<file path="src/rtl/hstate_if.sv">
// Bundle of the tanh/gate inputs and the h output stream for hstate_mul.
// The master drives the operands and h_ready; the slave (hstate_mul) returns comp, h, h_valid, sat and count.
interface hstate_if;
    logic [31:0] tanh;
    logic        en;
    logic        comp;
    logic [31:0] gate;
    logic        gate_valid;
    logic [31:0] h;
    logic        h_valid;
    logic        h_ready;
    logic        sat;
    logic [15:0] count;

    modport master (
        output tanh, en, gate, gate_valid, h_ready,
        input  comp, h, h_valid, sat, count
    );

    modport slave (
        input  tanh, en, gate, gate_valid, h_ready,
        output comp, h, h_valid, sat, count
    );
endinterface

</file>
<file path="src/rtl/hstate_mul.sv">
// LSTM hidden-state multiply h = gate * tanh in Q5.26, with an IDLE/MULT/SAT/OUT handshake sequence.
// Define HSTATE_SAT_EN to saturate out-of-range products; otherwise h wraps and sat stays 0.
module hstate_mul (
    input  logic      clk,
    input  logic      rst,
    input  logic      locked,
    hstate_if.slave   bus
);
    typedef enum logic [1:0] {IDLE, MULT, SAT, OUT} state_t;

    state_t             state_reg, state_next;
    logic signed [31:0] tanh_reg, tanh_next;
    logic signed [31:0] gate_reg, gate_next;
    logic signed [63:0] prod_reg, prod_next;
    logic signed [63:0] prod_full;
    logic        [31:0] h_reg, h_next;
    logic        [31:0] h_calc;
    logic               h_valid_reg, h_valid_next;
    logic               sat_reg, sat_next;
    logic               comp_reg, comp_next;
    logic               ovf;
    logic               count_inc;
    logic        [15:0] count_reg;

    assign prod_full = $signed({{32{tanh_reg[31]}}, tanh_reg}) * $signed({{32{gate_reg[31]}}, gate_reg});

    // Q10.52 product back to Q5.26: keep bits [57:26]; overflow when [63:57] disagree.
`ifdef HSTATE_SAT_EN
    logic unused_prod_bits;
    assign unused_prod_bits = ^prod_reg[25:0];
    assign ovf = !((&prod_reg[63:57]) || !(|prod_reg[63:57]));
`else
    logic unused_prod_bits;
    assign unused_prod_bits = ^{prod_reg[63:58], prod_reg[25:0]};
    assign ovf = 1'b0;
`endif

    always_comb begin
        if (ovf) begin
            h_calc = prod_reg[63] ? 32'h8000_0000 : 32'h7FFF_FFFF;
        end else begin
            h_calc = prod_reg[57:26];
        end
    end

    always_comb begin
        state_next   = state_reg;
        tanh_next    = tanh_reg;
        gate_next    = gate_reg;
        prod_next    = prod_reg;
        h_next       = h_reg;
        h_valid_next = h_valid_reg;
        sat_next     = sat_reg;
        comp_next    = 1'b0;
        count_inc    = 1'b0;
        case (state_reg)
            IDLE: begin
                if (bus.en && bus.gate_valid) begin
                    tanh_next  = bus.tanh;
                    gate_next  = bus.gate;
                    comp_next  = 1'b1;
                    state_next = MULT;
                end
            end
            MULT: begin
                prod_next  = prod_full;
                state_next = SAT;
            end
            SAT: begin
                h_next       = h_calc;
                sat_next     = ovf;
                h_valid_next = 1'b1;
                state_next   = OUT;
            end
            OUT: begin
                if (bus.h_ready) begin
                    h_valid_next = 1'b0;
                    count_inc    = 1'b1;
                    state_next   = IDLE;
                end
            end
            default: state_next = IDLE;
        endcase
    end

    // locked behaves as a synchronous twin of rst and wins over every other input.
    always_ff @(posedge clk or posedge rst) begin
        if (rst) begin
            state_reg   <= IDLE;
            tanh_reg    <= '0;
            gate_reg    <= '0;
            prod_reg    <= '0;
            h_reg       <= '0;
            h_valid_reg <= 1'b0;
            sat_reg     <= 1'b0;
            comp_reg    <= 1'b0;
            count_reg   <= '0;
        end else if (locked) begin
            state_reg   <= IDLE;
            tanh_reg    <= '0;
            gate_reg    <= '0;
            prod_reg    <= '0;
            h_reg       <= '0;
            h_valid_reg <= 1'b0;
            sat_reg     <= 1'b0;
            comp_reg    <= 1'b0;
            count_reg   <= '0;
        end else begin
            state_reg   <= state_next;
            tanh_reg    <= tanh_next;
            gate_reg    <= gate_next;
            prod_reg    <= prod_next;
            h_reg       <= h_next;
            h_valid_reg <= h_valid_next;
            sat_reg     <= sat_next;
            comp_reg    <= comp_next;
            if (count_inc) begin
                count_reg <= count_reg + 16'd1;
            end
        end
    end

    assign bus.comp    = comp_reg;
    assign bus.h       = h_reg;
    assign bus.h_valid = h_valid_reg;
    assign bus.sat     = sat_reg;
    assign bus.count   = count_reg;
endmodule

</file>
<file path="src/flat_wrapper.sv">
// flat-port wrapper written by rule: the top's interface ports become plain ports
module hstate_mul_flat 
  (clk, rst, locked, bus_tanh, bus_en, bus_gate, bus_gate_valid, bus_h_ready, bus_comp, bus_h, bus_h_valid, bus_sat, bus_count);
  hstate_if bus_i ();
  input  logic clk;
  input  logic rst;
  input  logic locked;
  input wire logic [$bits(bus_i.tanh)-1:0] bus_tanh;
  input wire logic [$bits(bus_i.en)-1:0] bus_en;
  input wire logic [$bits(bus_i.gate)-1:0] bus_gate;
  input wire logic [$bits(bus_i.gate_valid)-1:0] bus_gate_valid;
  input wire logic [$bits(bus_i.h_ready)-1:0] bus_h_ready;
  output wire logic [$bits(bus_i.comp)-1:0] bus_comp;
  output wire logic [$bits(bus_i.h)-1:0] bus_h;
  output wire logic [$bits(bus_i.h_valid)-1:0] bus_h_valid;
  output wire logic [$bits(bus_i.sat)-1:0] bus_sat;
  output wire logic [$bits(bus_i.count)-1:0] bus_count;
  assign bus_i.tanh = bus_tanh;
  assign bus_i.en = bus_en;
  assign bus_i.gate = bus_gate;
  assign bus_i.gate_valid = bus_gate_valid;
  assign bus_i.h_ready = bus_h_ready;
  assign bus_comp = bus_i.comp;
  assign bus_h = bus_i.h;
  assign bus_h_valid = bus_i.h_valid;
  assign bus_sat = bus_i.sat;
  assign bus_count = bus_i.count;
  hstate_mul u_core (.clk(clk), .rst(rst), .locked(locked), .bus(bus_i));
endmodule
</file>
<file path="config.mk">
export PLATFORM = ihp-sg13g2
export DESIGN_NAME = hstate_mul_flat
export DESIGN_NICKNAME = d
export VERILOG_FILES = /design/src/rtl/hstate_if.sv /design/src/rtl/hstate_mul.sv /design/src/flat_wrapper.sv
export SDC_FILE = /design/constraint.sdc
export NUM_CORES = 2
export LEC_CHECK = 0
export BUFFER_PORTS_ARGS = -buffer_cell sg13g2_buf_2
export CAP_MARGIN = 5
export CORE_ASPECT_RATIO = 1.2
export CORE_MARGIN = 20
export CORE_UTILIZATION = 45
export DETAILED_ROUTE_END_ITERATION = 8
export PLACE_DENSITY = 0.67
export SYNTH_ARGS = -nofsm -noshare
export SYNTH_HDL_FRONTEND = slang
export SYNTH_SLANG_ARGS = --single-unit
export TNS_END_PERCENT = 5
</file>
<file path="constraint.sdc">
create_clock -name clk -period 6.2 [get_ports clk]
set_input_delay 0.31 -clock clk [delete_from_list [all_inputs] [get_ports clk]]
set_output_delay 0.31 -clock clk [all_outputs]
set_load 0.05 [all_outputs]
</file>
==> flow_summary.ini <==
[outcome]
status = complete, but fails checks
failed_checks = fanout limit

[power_and_ir_drop]
leakage_nw = 8321
powerDensity_mw_per_mm2 = 45.34
combPwrFrac_pct = 34.3
switchingPower_mw = 1.513
clkPwrFrac_pct = 35.3
swShare_pct = 32.93
internal_power_mw = 3.073
pwr-share-seq_pct = 30.4
vdd_drop_max_mv = 4.765

[worst_setup_path]
required_ps = 6400
ff2ff_setup_slack_ps = 410
worst_path_largest_cell_delay_ps = 280
crit_fanout = 8
slowest_stage = dfrbpq_2
critical-path-top-delay-family = compound AO/OA/AOI/OAI gates
end_kind = register
start_kind = register
cp_data_arrival_time_ps = 5990
cp_num_buf_inv = 6
critical_path_class = register to register
cpMostUsedCell = xnor2_1

[floorplanning]
rows = 138
ioPinCount = 121
core-area_mm2 = 0.2289
die_h_um = 567.2
floorplan.initialDensity_pct = 45.55
die_area_mm2 = 0.2719
tapCellCount = 0
die_w_um = 479.4

[route]
wirelength_um = 255100
drt_iter0_markers = 4929
drc = 0
vias_per_cell = 6.619
ant_nets = 0
vias = 62033
dr.pass1.iters = 5
wire_per_inst_um = 27.22

[synth]
syn_avg_cell_area_um2 = 10.99
synth_ff_type = dfrbpq_1
syn_area_mm2 = 0.1042
yosysWarnings = 1
ys_ff_latch = 148
synth_comb_area_leader = simple AND/OR/NAND/NOR gates
yosys.area_share.simple_pct = 31.05
yosys.area_share.xor_xnor_pct = 27.18
postSynthCellCount = 9483
syn_nets = 9553
synth_compound_area_share_pct = 19.94
ys_seq_area_share_pct = 6.956
synth_cell_types = 41
synth_mux_area_share_pct = 0.6981

[place]
dpl.hpwl_um = 217300
io_buffers = 119
gp_congestion = 0.5468

[clock_network]
h-tree-depth = 5
cts_tree = built
cts-root-buf = buf_16
cts-hold-fix-buffers = 0
cts_made_buffers = 49
clk_path_buf_depth = 3
cts_sinks = 148
clk_latency_ps = 320
clk_pin_slew_worst_paths_ps = 20

[timing]
whs_ps = 178.4
worst_slew_pin_slew_ps = 797.8
clock.fmax_mhz = 172.8
layout_min_cycle_time_ps = 5786
worst_clock_skew_ps = 17.12
slew_violations = 0
drv_fanout = 1
max-slew-margin-rel_pct = 68.18
finalHoldViolCount = 0
period_share_pct = 93.33
rsz0062_at_grt = yes
setup_viol = 0

[global_routing]
grt_pass1_wl_um = 381000
antenna_found_initial = 1
grt_max_degree = 17
globalRouteOverflowTotal = 0
grt_pass1_vias = 55430
grtUsageTotal_pct = 11.72

[job]
drv_cap = 0

[final_layout]
area_growth_pct = -2.788
drive_gt1_share_pct = 3.959
utilization_pct = 44.28
fin_nets = 9431

[hold_path]
min_path_type = input port to register
[synth_stat cells (206+ instances only)]
cell type  count  share of area (%)
o21ai_1      826                7.2
nor2_1       587                4.1
buf_1        612                4.3
a21o_1       244                3.0
nand2_1     1704                 12
xnor2_1     1528                 21
xor2_1       424                5.9
a22oi_1      313                3.3
buf_2        206                1.8
inv_1        228                1.2
nand4_1      248                2.6
a21oi_1      603                5.2
or2_1        219                1.9
and2_1       238                2.1
[through the flow]
step | std cells | worst slack [ps] | cell area [µm²] | power, mW | TNS (ps)
floorplan | 9483 | 1789 | 104200 | 2.704 | 0
finish | 9372 | 413.6 | 101300 | 4.595 | 0
detailed placement | 9236 | 182.6 | 98320 | 2.929 | 0
global route | 9371 | -31.61 | 101300 | 4.818 | -62.40
global placement | 9236 | 259.5 | 98320 | 2.892 | 0
CTS | 9297 | 243.5 | 100600 | 4.567 | 0
[power groups by stage]
stage	combinational (mW)	clock [mW]	sequential (mW)
2_1_floorplan	1.33	0	1.38
4_1_cts	1.53	1.64	1.40
5_1_grt	1.72	1.69	1.40
3_3_place_gp	1.49	0	1.41
6_report	1.57	1.62	1.40
3_5_place_dp	1.52	0	1.41
[per-layer routing]
layer | vias up | wire [µm] | track usage [%]
Metal5 | - | 162 | 0
Metal4 | 23 | 27710 | 1.663
Metal3 | 3015 | 99390 | 16.52
Metal2 | 28136 | 127900 | 30.23
Metal1 | 30859 | - | -
[path summary, 6_finish.rpt]
| check | depth (start not counted) | start | end |
|---|---|---|---|
| worst max-delay path | 35 | u_core.tanh_reg[10]$_DFFE_PP0P_ | u_core.prod_reg[57]$_DFFE_PP0P_ |
| worst min-delay path | 2 | locked | u_core.bus.count[0]$_DFFE_PP0P_ |
| worst max register to register | 35 | u_core.tanh_reg[10]$_DFFE_PP0P_ | u_core.prod_reg[57]$_DFFE_PP0P_ |
| worst min register to register | 2 | u_core.prod_reg[29]$_DFFE_PP0P_ | u_core.prod_reg[29]$_DFFE_PP0P_ |
| max in group asynchronous | 7 | rst | u_core.tanh_reg[8]$_DFFE_PP0P_ |
| min in group asynchronous | 2 | rst | u_core.bus.h[1]$_DFFE_PP0P_ |
[kinds of logic after synthesis]
logic type      count (synthesis)
mux                            39
flops                         148
other cells                     1
buf+inv                      1408
compound gates               2077
simple gates                 3858
xor+xnor                     1952
[layout by cell type, fill, tap and decap left out, drive strengths merged, types with 238 or more instances in the layout]
cell type,netlist,final
nand2,1711,1711
xnor2,1528,1528
buf,1178,1054
o21ai,826,826
a21oi,614,614
nor2,592,592
xor2,424,424
a22oi,313,313
nand4,248,248
a21o,244,244
inv,230,242
and2,238,238
[final cells by class]
cell class	count	area [µm²]
antenna	1	5.443
fill	14833	127500
sequential	148	7263
tie	1	7.258
inverter	230	1256
timing repair buffer	1005	8246
multi-input combinational	7926	82260
clock buffer	49	2223
clock inverter	12	65.32
[what timing repair did]
action                                  4_1_cts  5_1_grt
gates resized for setup                       0       20
setup buffers                                 0       74
endpoints found under the setup margin        0       10
Note: power is estimated with default switching activity, not from simulation.
